<file path="config.mk">
export PLATFORM = ihp-sg13g2
export DESIGN_NAME = dma_reg_read
export DESIGN_NICKNAME = d
export VERILOG_FILES = /design/src/rtl/dma_reg_read.sv
export SDC_FILE = /design/constraint.sdc
export NUM_CORES = 1
export LEC_CHECK = 0
export BUFFER_PORTS_ARGS = -buffer_cell sg13g2_buf_2
export CAP_MARGIN = 15
export CORE_UTILIZATION = 43
export DETAILED_ROUTE_END_ITERATION = 7
export GPL_TIMING_DRIVEN = 0
export MAX_ROUTING_LAYER = Metal4
export PLACE_DENSITY = 0.82
export SKIP_CTS_REPAIR_TIMING = 1
export SLEW_MARGIN = 20
export SYNTH_ARGS = -nofsm -noshare
export SYNTH_HDL_FRONTEND = slang
export SYNTH_SLANG_ARGS = --single-unit
</file>
<file path="constraint.sdc">
create_clock -name CLK -period 1.2 [get_ports CLK]
set_input_delay 0.24 -clock CLK [delete_from_list [all_inputs] [get_ports CLK]]
set_output_delay 0.24 -clock CLK [all_outputs]
set_load 0.03 [all_outputs]
</file>
<file path="src/rtl/dma_reg_read.sv">
// dma_reg_read: 8237A CPU read port; returns address/count/status/temp bytes and
// owns the byte-pointer flip-flop and terminal-count latches.
module dma_reg_read #(
  parameter int NCH = 4,
  parameter int AW  = 16
) (
  input  logic              CLK,
  input  logic              RESET_N,
  input  logic              masterClear,
  input  logic              Program,
  input  logic              CS_N,
  input  logic              IOR_N,
  input  logic              IOW_N,
  input  logic [3:0]        ioAddr,
  input  logic [NCH*AW-1:0] curAddr,
  input  logic [NCH*AW-1:0] curWordCount,
  input  logic [7:0]        tempReg,
  input  logic [NCH-1:0]    dreqStatus,
  input  logic [NCH-1:0]    tcPulse,
  input  logic              wrByteAccess,
  input  logic              clearFF,
  output logic [7:0]        dbOut,
  output logic              dbOE,
  output logic [7:0]        statusReg,
  output logic              bytePtr
);
  typedef enum logic {IDLE, READ} state_t;
  state_t         state_q, state_d;
  logic [7:0]     db_q, db_d, sel_data;
  logic [3:0]     addr_q, addr_d;
  logic           bp_q, bp_d;
  logic [NCH-1:0] tc_q, tc_d, clr_mask;
  logic [AW-1:0]  word;
  logic [1:0]     ch;
  logic           read_sel, rd_start, rd_end;
  assign read_sel  = Program & ~CS_N & ~IOR_N & IOW_N;
  assign rd_start  = (state_q == IDLE) & read_sel;
  assign rd_end    = (state_q == READ) & ~read_sel;
  assign statusReg = {dreqStatus, tc_q};
  assign dbOut     = db_q;
  assign dbOE      = (state_q == READ);
  assign bytePtr   = bp_q;
  always_comb begin
    ch       = ioAddr[2:1];
    word     = ioAddr[0] ? curWordCount[ch*AW +: AW] : curAddr[ch*AW +: AW];
    sel_data = !ioAddr[3]       ? (bp_q ? word[15:8] : word[7:0]) :
               ioAddr == 4'h8   ? statusReg :
               ioAddr == 4'hD   ? tempReg : 8'h00;
  end
  // Only the TC bits that were captured into the read data get cleared.
  always_comb begin
    clr_mask = (rd_end && addr_q == 4'h8) ? db_q[NCH-1:0] : '0;
    tc_d     = masterClear ? '0 : (tc_q & ~clr_mask) | tcPulse;
    bp_d     = (masterClear | clearFF) ? 1'b0 :
               bp_q ^ ((rd_end & ~addr_q[3]) | wrByteAccess);
    state_d  = (read_sel & ~masterClear) ? READ : IDLE;
    db_d     = masterClear ? 8'h00 : rd_start ? sel_data : db_q;
    addr_d   = masterClear ? 4'h0 : rd_start ? ioAddr : addr_q;
  end
  always_ff @(posedge CLK or negedge RESET_N) begin
    if (!RESET_N) begin
      state_q <= IDLE;
      db_q    <= 8'h00;
      addr_q  <= 4'h0;
      bp_q    <= 1'b0;
      tc_q    <= '0;
    end else begin
      state_q <= state_d;
      db_q    <= db_d;
      addr_q  <= addr_d;
      bp_q    <= bp_d;
      tc_q    <= tc_d;
    end
  end
endmodule

</file>
## Word level (Yosys, flattened, before mapping)

Index checks and enable logic that the tools add are counted.

- Input bits: 157
- Memories: 0
- RAM bits: 0
- Logic and storage cells: 44
- Bits in latches: 0
- Flip-flop bits (word level): 18
- ROM bits: 0

- Shift operators: 2
- Bitwise operators: 19
- Reductions and logical operators: 2
- Add/sub/neg operators: 0
- Equality and inequality tests: 3
- $mul: 0
- Div/mod/pow operators: 0
- Multiplexer cells: 13
- Order comparisons: 0

Operator list:

| cell | count |
|---|---|
| $shiftx A64 B7 Y16 | 2 |
| $mux W8 | 6 |
| $mux W16 | 1 |
| $mux W4 | 4 |
| $eq A4 B4 Y1 const B | 3 |
| $and A1 B1 Y1 | 7 |
| $not A1 Y1 | 6 |
| $and A4 B4 Y4 | 1 |
| $not A4 Y4 | 1 |
| $or A4 B4 Y4 | 1 |
| $mux W1 | 2 |
| $or A1 B1 Y1 | 2 |
| $reduce_bool A2 Y1 | 1 |
| $logic_and A1 B1 Y1 | 1 |
| $xor A1 B1 Y1 | 1 |

## Longest topological paths before layout

Gate-level depths: netlist (run 1).

- Depth in word-level cells: 12
- Depth in mapped cells: 7
- Depth with buffers taken out: 5

## Least setup slack after synthesis (run 1)

No wires, ideal clock.

- Path kind: input to register
- Start point: input port ioAddr[0]
- End point: register db_q[6] (netlist: dbOut[6])
- Data arrival time: 0.934 ns
- Path buffers: 2
- Stages: 6
- Path slack: 0.145 ns
- Path through: buf_4 -> buf_4 -> mux2_1 -> a221oi_1 -> a221oi_1 -> nand2b_1

- Cells in the longest elaborated chain, start to end: 6
- Elaborated cells between the ends (all ways): 9
- Those cells by class: 2 x eq/ne; 7 x mux

RTL lines:

| item | line | text |
|---|---|---|
| start, declared | 14 | `input logic [3:0] ioAddr,` |
| $eq A4 B4 Y1 | 48 | `ioAddr == 4'hD ? tempReg : 8'h00;` |
| $mux W8 | 48 |  |
| $mux W8 | 47 | `ioAddr == 4'h8 ? statusReg :` |
| $mux W8 * | 46 | `sel_data = !ioAddr[3] ? (bp_q ? word[15:8] : word[7:0]) :` |
| $mux W8 * (2 in series) | 57 | `db_d = masterClear ? 8'h00 : rd_start ? sel_data : db_q;` |
| end signal, assigned | 63 | `db_q <= 8'h00;` |
| end signal, assigned | 69 | `db_q <= db_d;` |
| end, declared | 29 | `logic [7:0] db_q, db_d, sel_data;` |

Mark *: on every way between the ends. The rest lies on a longest branch, timed or not. The select of a mux whose other input is x is not followed.
A chain may end at the register's enable or synchronous reset.

## Worst setup path in the final report (run 1)

- Start point: input port ioAddr[0]
- End point: register db_q[3] (netlist: dbOut[3])

The elaborated chain is that of the path after synthesis.

==> results of run 1 <==
[worst max-delay path: stages]
cell and delay, ns:
buf_4 0.09, buf_4 0.10, buf_2 0.14, mux2_1 0.20, a221oi_1 0.20, a221oi_1 0.12
nand2b_1 0.11
[per-layer routing]
layer   global-route usage (%)  wire length, µm
Metal3                    19.1             6410
Metal2                    24.1             5700
Metal4                       0              303
Metal5                       -                0
[cell type report]
cell class | instances | area (µm²) | area share, %
clock inverter | 2 | 10.9 | 0.202
buffer | 22 | 350 | 6.49
multi-input combinational | 143 | 2270 | 42.1
clock buffer | 5 | 72.6 | 1.34
timing repair buffer | 188 | 1730 | 32.0
sequential | 18 | 882 | 16.3
inverter | 15 | 81.6 | 1.51
[sequential cells by signal (all words and copies together), names as in the netlist]
| signal | cells |
|---|---|
| dbOE | 1 |
| addr_q | 4 |
| bytePtr | 1 |
| tc_q | 4 |
| dbOut | 8 |
[power groups by stage]
stage	Sequential [mW]	Clock, mW	Combinational, mW
final	0.839	0.294	0.576
after CTS	0.838	0.301	0.565
after floorplan	0.861	0	0.294
after global placement	0.847	0	0.534
after detailed placement	0.847	0	0.563
after global routing	0.839	0.327	0.615
[synth_stat cells]
cell type | instances | share of area, %
mux4_1 | 24 | 26
a22oi_1 | 22 | 6.7
dfrbpq_1 | 18 | 25
mux2_1 | 18 | 9.1
inv_1 | 15 | 2.3
nand2b_1 | 14 | 3.6
a221oi_1 | 12 | 4.9
nor2_1 | 10 | 2.0
nand2_1 | 9 | 1.8
buf_1 | 8 | 1.6
o21ai_1 | 8 | 2.0
nand3_1 | 7 | 1.8
a21oi_1 | 6 | 1.5
buf_2 | 6 | 1.5
buf_16 | 3 | 3.8
buf_8 | 3 | 2.0
nor2b_2 | 3 | 1.1
buf_4 | 2 | 0.81
nor2b_1 | 2 | 0.51
and2_1 | 1 | 0.25
and3_1 | 1 | 0.36
nand2_2 | 1 | 0.30
nor2_2 | 1 | 0.30
nor3_1 | 1 | 0.25
nor4_1 | 1 | 0.30
nor4_2 | 1 | 0.61
xor2_1 | 1 | 0.41
[stage by stage]
stage          TNS [ns]  instance area [µm²]
4_1_cts           -2.36                 5320
3_3_place_gp   -0.00202                 5120
6_report              0                 5400
3_5_place_dp      -3.95                 5240
2_1_floorplan         0                 3580
5_1_grt               0                 5400
[worst paths after layout]
check	from	cells past startpoint	slack, ns	endpoint
max	ioAddr[0]	7	0.07	dbOut[3]
min	clearFF	2	0.17	bytePtr
max reg2reg	bytePtr	7	0.09	dbOut[3]
min reg2reg	addr_q[3]	2	0.31	addr_q[3]
max in group asynchronous	RESET_N	3	0.35	dbOut[4]
min in group asynchronous	RESET_N	1	0.26	dbOut[1]
[logic make-up (layout without fill, tap and decap cells)]
group,count (synthesis),count (layout)
and+or+nand+nor,52,52
xor gates and xnor gates,1,1
muxes,42,42
DFF,18,18
AOI/OAI and AO/OA,48,48
buffers and inverters,37,232
==> impl_metrics.env, run 1 <==
export IMPL_critical_path_peak_fanout=8
export IMPL_finalNetCount=550
export IMPL_route_antenna_remaining_nets=0
export IMPL_fmaxAchievable_mhz=882
export IMPL_layout_worst_path_cycle_share_pct=94.5
export IMPL_setup_viol_count_final=0
export IMPL_port_buffers=170
export IMPL_pin_count=175
export IMPL_worstSetupEndpointType="register"
export IMPL_vdd_ir_drop_worst_mv=4.59
export IMPL_total_power_mw=1.71
export IMPL_final_cell_mix="buf_2, mux4_1, a22oi_1"
export IMPL_compound_cell_area_share_of_the_yosys_netlist_pct=15.1
export IMPL_p_per_area_nw_per_um2=317
export IMPL_clk_latency_ns=0.19
export IMPL_detail_route_iter0_violations=136
export IMPL_number_of_violations_of_the_max_capacitance_limit=0
export IMPL_outcome="complete, no violations"
export IMPL_setup_worst_path_start_class="input port"
export IMPL_synthesis_instances=198
export IMPL_die_width_um=126
export IMPL_height_of_the_die_um=126
export IMPL_fillers=377
export IMPL_post_place_cells=384
export IMPL_wl_um=12400
export IMPL_wire_length_of_the_first_global_routing_pass_um=18400
export IMPL_route_detailed_drc=0
export IMPL_clk_pin_slew_ns=0.04
export IMPL_place_gp_congestion=0.819
export IMPL_data_arrival_time_of_the_critical_path_ns=1.20
export IMPL_post_synth_and_or_nand_nor_area_fraction_pct=13.1
export IMPL_grt_usage_pct=14.9
export IMPL_maximum_number_of_pins_on_one_net_before_global_route_repair=9
export IMPL_cts_h_tree_lvls=2
export IMPL_tritoncts="done"
export IMPL_placement_rows=23
export IMPL_synth_yosys_seq_area_share_pct=24.7
export IMPL_design_core_area_um2=7890
export IMPL_tritoncts_num_sinks=18
export IMPL_hp_class="in -> reg"
export IMPL_fraction_of_layout_cells_with_a_size_suffix_above_1_pct=52.9
export IMPL_initial_utilization_pct=45.4
export IMPL_global_route_overflow_total=0
export IMPL_main_combinational_cell_family_by_area_after_synthesis="multiplexers"
export IMPL_antenna_cells=0
export IMPL_power_switching_fraction_pct=21.7
export IMPL_worst_slew_pin_slew_ns=0.346
export IMPL_instances_no_fill=393
export IMPL_grt_setup_unrepaired="false"
export IMPL_layout_commonest_cell="buf_2"
export IMPL_synth_xor_area_share_pct=0.406
export IMPL_clock_skew_final_ns=0.00567
export IMPL_root_buffer="buf_4"
export IMPL_seq_power_share_pct=49.1
export IMPL_max_slew_margin_pct=86.2
export IMPL_final_hold_worst_slack_ns=0.172
export IMPL_post_synth_cell_area_avg_um2=18.1
export IMPL_layout_setup_ws_ns=0.0659
export IMPL_cts_made_buffers=5
export IMPL_cts_max_path_buffers=2
export IMPL_timing_final_max_slew_violations=0
export IMPL_post_drt_wl_per_cell_um=31.6
export IMPL_tapcell_inserted=0
export IMPL_syn_nets=355
export IMPL_report_final_hold_viol_count=0
export IMPL_synth_seq_cells=18
export IMPL_fanout_violations=0
export IMPL_comb_power_share_pct=33.7
export IMPL_cp_data_required_time_ns=1.27
export IMPL_ys_warnings_count=1
export IMPL_placement_setup_worst_slack_ns=-0.519
export IMPL_initial_antenna_violation_count=0
export IMPL_number_of_global_route_vias_before_repair=2633
export IMPL_power_net_switching_mw=0.370
export IMPL_postLayoutCoreUtil_pct=68.4
export IMPL_drtPass1Iterations=4
export IMPL_avgViaCountPerCell=5.80
export IMPL_route_vias_total=2278
export IMPL_leakagePower_nw=203
export IMPL_period_minus_slack_ns=1.13
export IMPL_synth_area_mux_share_pct=34.7
export IMPL_synthToLayoutAreaGrowth_pct=50.8
export IMPL_detailedPlacementHpwl_um=11100
export IMPL_synth_cell_area_um2=3580
export IMPL_timing_worst_setup_path_type="in -> reg"
export IMPL_clkPwrFrac_pct=17.2
export IMPL_distinct_cell_type_count_of_the_synthesized_netlist=27
export IMPL_internal_power_mw=1.34
export IMPL_floorplan_die_area_um2=15900
Note: power is estimated with default switching activity, not from simulation.
==> run 2, diff against run 1 <==
- CORE_ASPECT_RATIO: not set -> 0.5
- SKIP_CTS_REPAIR_TIMING: 1 -> not set
==> impl_metrics.env, run 2 (same netlist as run 1, synthesis figures left out) <==
export IMPL_outcome="complete, no violations"
export IMPL_report_final_hold_viol_count=0
export IMPL_instances_no_fill=392
export IMPL_tritoncts="done"
export IMPL_worst_reg2reg_path_length_in_cells=7
export IMPL_period_minus_slack_ns=1.14
export IMPL_postPlaceCellArea_um2=5230
export IMPL_initial_antenna_violation_count=0
export IMPL_avgViaCountPerCell=6.01
export IMPL_tritoncts_num_sinks=18
export IMPL_grt_setup_unrepaired="false"
export IMPL_path_depth=7
export IMPL_number_of_violations_of_the_max_capacitance_limit=0
export IMPL_setup_viol_count_final=0
export IMPL_cts_hold_buf=0
export IMPL_layout_worst_path_cycle_share_pct=95.0
export IMPL_tapcell_inserted=0
export IMPL_final_cell_mix="buf_2, mux4_1, a22oi_1"
export IMPL_timing_worst_setup_path_type="in -> reg"
export IMPL_grt_busiest_layer="Metal2"
export IMPL_grt_metal2_usage_pct=28.4
export IMPL_cp_data_required_time_ns=1.27
export IMPL_port_buffers=170
export IMPL_placement_rows=16
export IMPL_detailedPlacementHpwl_um=11200
export IMPL_initial_utilization_pct=46.0
export IMPL_cts_made_buffers=5
export IMPL_vdd_ir_drop_worst_mv=7.96
export IMPL_die_width_um=164
export IMPL_synthToLayoutAreaGrowth_pct=51.3
export IMPL_data_arrival_time_of_the_critical_path_ns=1.21
export IMPL_holdPathStages=2
export IMPL_route_detailed_drc=0
export IMPL_grt_usage_pct=14.2
export IMPL_finish_instance_area_um2=5410
export IMPL_p_per_area_nw_per_um2=317
export IMPL_post_place_cells=383
export IMPL_cp_buffers_inverters=3
export IMPL_wire_length_of_the_first_global_routing_pass_um=18500
export IMPL_crit_start="ioAddr[0]"
export IMPL_post_drt_wl_per_cell_um=32.6
export IMPL_drtPass1Iterations=4
export IMPL_setup_worst_path_start_class="input port"
export IMPL_wl_um=12800
export IMPL_cts_h_tree_lvls=2
export IMPL_layout_commonest_cell="buf_2"
export IMPL_final_hold_worst_slack_ns=0.170
export IMPL_leakagePower_nw=195
export IMPL_pin_count=175
export IMPL_design_core_area_um2=7780
export IMPL_route_vias_total=2355
export IMPL_global_route_overflow_total=0
export IMPL_finalNetCount=549
export IMPL_detail_route_iter0_violations=189
export IMPL_critical_path_slowest_cell="a221oi_1"
export IMPL_floorplan_die_area_um2=16300
export IMPL_fanout_violations=0
export IMPL_cts_max_path_buffers=2
export IMPL_number_of_global_route_vias_before_repair=2535
export IMPL_fraction_of_layout_cells_with_a_size_suffix_above_1_pct=53.1
export IMPL_hp_class="in -> reg"
export IMPL_route_antenna_remaining_nets=0
export IMPL_gr_metal3_demand_resource_pct=14.1
export IMPL_critical_path_peak_fanout=8
export IMPL_clock_skew_final_ns=0.00287
export IMPL_place_gp_congestion=0.771
export IMPL_fmaxAchievable_mhz=877
export IMPL_clk_pin_slew_ns=0.04
export IMPL_clk_latency_ns=0.19
export IMPL_timing_final_max_slew_violations=0
export IMPL_height_of_the_die_um=99.5
export IMPL_crit_reg2reg_capture="dbOut[6]"
export IMPL_maximum_number_of_pins_on_one_net_before_global_route_repair=11
export IMPL_worst_path_largest_cell_delay_ns=0.20
export IMPL_antenna_cells=0
export IMPL_crit_family="buffers and inverters"
export IMPL_postLayoutCoreUtil_pct=69.6
export IMPL_worst_r2r_startpoint="bytePtr"
export IMPL_setup_reg_to_reg_worst_slack_ns=0.09
export IMPL_timing_hold_worst_start="clearFF"
export IMPL_crit_path_cell_trace="buf_4 -> buf_4 -> buf_2 -> mux2_1 -> a221oi_1 -> a221oi_1 -> nand2b_1"
export IMPL_worst_slew_pin_slew_ns=0.374
export IMPL_largest_register_ff_count=8
export IMPL_globalRoutemetal4Util_pct=0.147
export IMPL_root_buffer="buf_4"
export IMPL_worstSetupEndpointType="register"
export IMPL_max_slew_margin_pct=85.1
export IMPL_worstSetupEndpoint="dbOut[0]"
[run 2: worst register-to-register path: stages (launching register included)]
cell,delay [ns]
dfrbpq_1,0.19
buf_2,0.09
buf_4,0.12
buf_1,0.10
buf_4,0.13
o21ai_1,0.09
a221oi_1,0.17
nand2b_1,0.10
[run 2: where the power goes]
| group | internal [mW] | switching [mW] |
|---|---|---|
| sequential | 0.831 | 0.00736 |
| combinational | 0.353 | 0.231 |
| clock | 0.158 | 0.137 |
[run 2: per-layer routing]
metal / vias to the layer above / routed length, µm
Metal3: 76 / 5040
Metal1: 1192 / -
Metal2: 1087 / 7320
Metal4: 0 / 412
Metal5: - / 0
[run 2: how the worst min path moves through the flow]
stage,endpoint,slack [ns]
after floorplan,addr_q[3],0.28
after global placement,addr_q[0],0.29
after detailed placement,addr_q[1],0.30
after CTS,bytePtr,0.17
after global routing,bytePtr,0.16
final,bytePtr,0.17
[run 2: layout make-up]
class	instances	area [µm²]
clock buffer	5	72.6
timing repair buffer	187	1750
sequential	18	882
buffer	22	350
clock inverter	2	10.9
multi-input combinational	143	2270
inverter	15	81.6
fill	374	2370
[run 2: stage by stage]
stage | setup WS, ns | setup TNS (ns) | power, mW
after global routing | 0.00350 | 0 | 1.79
after floorplan | 0.145 | 0 | 1.16
after CTS | 0.00346 | 0 | 1.71
after global placement | -0.00661 | -0.00661 | 1.38
after detailed placement | -0.560 | -4.18 | 1.41
final | 0.0603 | 0 | 1.72
[run 2: what timing repair did]
item,in CTS,in global routing
pin swaps,3,5
gates cloned,0,0
endpoints found under the setup margin,8,7
hold endpoints to repair,0,0
setup buffers,1,0
resized for setup,12,7
==> run 3, diff against run 2 <==
- RECOVER_POWER: not set -> 100
==> impl_metrics.env, run 3 (same netlist as run 1, synthesis figures left out) <==
export IMPL_maximum_number_of_pins_on_one_net_before_global_route_repair=11
export IMPL_number_of_violations_of_the_max_capacitance_limit=0
export IMPL_height_of_the_die_um=99.5
export IMPL_synthToLayoutAreaGrowth_pct=50.2
export IMPL_max_slew_margin_pct=85.1
export IMPL_antenna_cells=0
export IMPL_fmaxAchievable_mhz=890
export IMPL_initial_utilization_pct=46.0
export IMPL_route_detailed_drc=0
export IMPL_report_final_hold_viol_count=0
export IMPL_cts_hold_buf=0
export IMPL_layout_commonest_cell="buf_2"
export IMPL_cts_made_buffers=5
export IMPL_cts_h_tree_lvls=2
export IMPL_data_arrival_time_of_the_critical_path_ns=1.19
export IMPL_setup_viol_count_final=0
export IMPL_fanout_violations=0
export IMPL_setup_reg_to_reg_worst_slack_ns=0.09
export IMPL_tapcell_inserted=0
export IMPL_port_buffers=170
export IMPL_layout_worst_path_cycle_share_pct=93.7
export IMPL_setup_worst_path_start_class="input port"
export IMPL_seq_area_um2=882
export IMPL_clk_latency_ns=0.19
export IMPL_wl_um=12800
export IMPL_fillers=385
export IMPL_wire_length_of_the_first_global_routing_pass_um=18500
export IMPL_fraction_of_layout_cells_with_a_size_suffix_above_1_pct=48.2
export IMPL_design_core_area_um2=7780
export IMPL_root_buffer="buf_4"
export IMPL_leakagePower_nw=195
export IMPL_number_of_global_route_vias_before_repair=2535
export IMPL_top_routing_layer_used="Metal4"
export IMPL_worstSetupEndpointType="register"
export IMPL_grt_usage_pct=14.2
export IMPL_vdd_ir_drop_worst_mv=10.6
export IMPL_clk_pin_slew_ns=0.04
export IMPL_avgViaCountPerCell=6.03
export IMPL_timing_final_max_slew_violations=0
export IMPL_period_minus_slack_ns=1.12
export IMPL_initial_antenna_violation_count=0
export IMPL_multi_input_area_um2=2270
export IMPL_largest_register_ff_count=8
export IMPL_wl_metal3_um=5000
export IMPL_placement_rows=16
export IMPL_cp_data_required_time_ns=1.27
export IMPL_total_power_mw=1.71
export IMPL_place_gp_congestion=0.771
export IMPL_floorplan_die_area_um2=16300
export IMPL_route_vias_total=2363
export IMPL_tritoncts_num_sinks=18
export IMPL_cts_max_path_buffers=2
export IMPL_wl_metal4_um=427
export IMPL_critical_path_peak_fanout=8
export IMPL_placement_setup_worst_slack_ns=-0.560
export IMPL_drtPass1Iterations=4
export IMPL_route_antenna_remaining_nets=0
export IMPL_die_width_um=164
export IMPL_detail_route_iter0_violations=166
export IMPL_post_drt_wl_per_cell_um=32.6
export IMPL_p_per_area_nw_per_um2=318
export IMPL_post_place_cells=383
export IMPL_final_cell_mix="buf_2, buf_1, mux4_1"
export IMPL_detail_route_wirelength_metal2_um=7340
export IMPL_pin_count=175
export IMPL_setup_tns_final_ns=0
export IMPL_timing_worst_setup_path_type="in -> reg"
export IMPL_global_route_overflow_total=0
export IMPL_detailedPlacementHpwl_um=11200
export IMPL_outcome="complete, no violations"
export IMPL_tritoncts="done"
export IMPL_instances_no_fill=392
export IMPL_clock_skew_final_ns=0.00339
export IMPL_layout_setup_ws_ns=0.0762
export IMPL_worst_slew_pin_slew_ns=0.375
export IMPL_grt_setup_unrepaired="false"
export IMPL_hp_class="in -> reg"
export IMPL_finalNetCount=549
## run 3: final cells by class
type | instances | share of cell area, %
multi-input cells | 143 | 42.2
repair buffers | 187 | 31.8
flip-flops and latches | 18 | 16.4
plain buffers | 22 | 6.42
inverters | 15 | 1.52
clock buffers | 5 | 1.35
clock inverters | 2 | 0.203
## run 3: final timing paths
check,cells past startpoint,to,start
setup reg to reg,7,dbOut[3],bytePtr
setup / recovery,7,dbOut[0],ioAddr[0]
max in group asynchronous,3,dbOut[3],RESET_N
hold / removal,2,bytePtr,clearFF
hold reg to reg,2,addr_q[1],addr_q[1]
min in group asynchronous,1,dbOut[1],RESET_N
## run 3: timing repair
item	4_1_cts	5_1_grt
pin swaps	3	5
setup buffers	1	0
gates resized for setup	12	7
hold endpoints to repair	0	0
endpoints found under the setup margin	8	7
## run 3: stage by stage
stage | cell area (µm²) | hold slack [ns] | util (%)
2_1_floorplan | 3580 | 0.278 | -
4_1_cts | 5370 | 0.168 | 69.0
6_report | 5370 | 0.170 | 69.1
5_1_grt | 5370 | 0.158 | 69.1
3_5_place_dp | 5230 | 0.297 | 67.2
3_3_place_gp | 5120 | 0.288 | 65.8
## run 3: routing by layer
metal   up-vias  track usage, %
Metal1     1190               -
Metal2     1094            28.4
Metal3       79            14.1
Metal4        0           0.147
Metal5        -               -
## run 3: worst max-delay path: stages
cell and delay, ns:
buf_4 0.09, buf_2 0.11, buf_2 0.15, mux2_1 0.19, a221oi_1 0.19, a221oi_1 0.12, nand2b_1 0.10
## run 3: power breakdown
| part | internal [mW] | switching, mW | total (mW) |
|---|---|---|---|
| clock | 0.158 | 0.136 | 0.294 |
| sequential | 0.831 | 0.00708 | 0.838 |
| combinational | 0.347 | 0.231 | 0.578 |
| total | 1.34 | 0.374 | 1.71 |
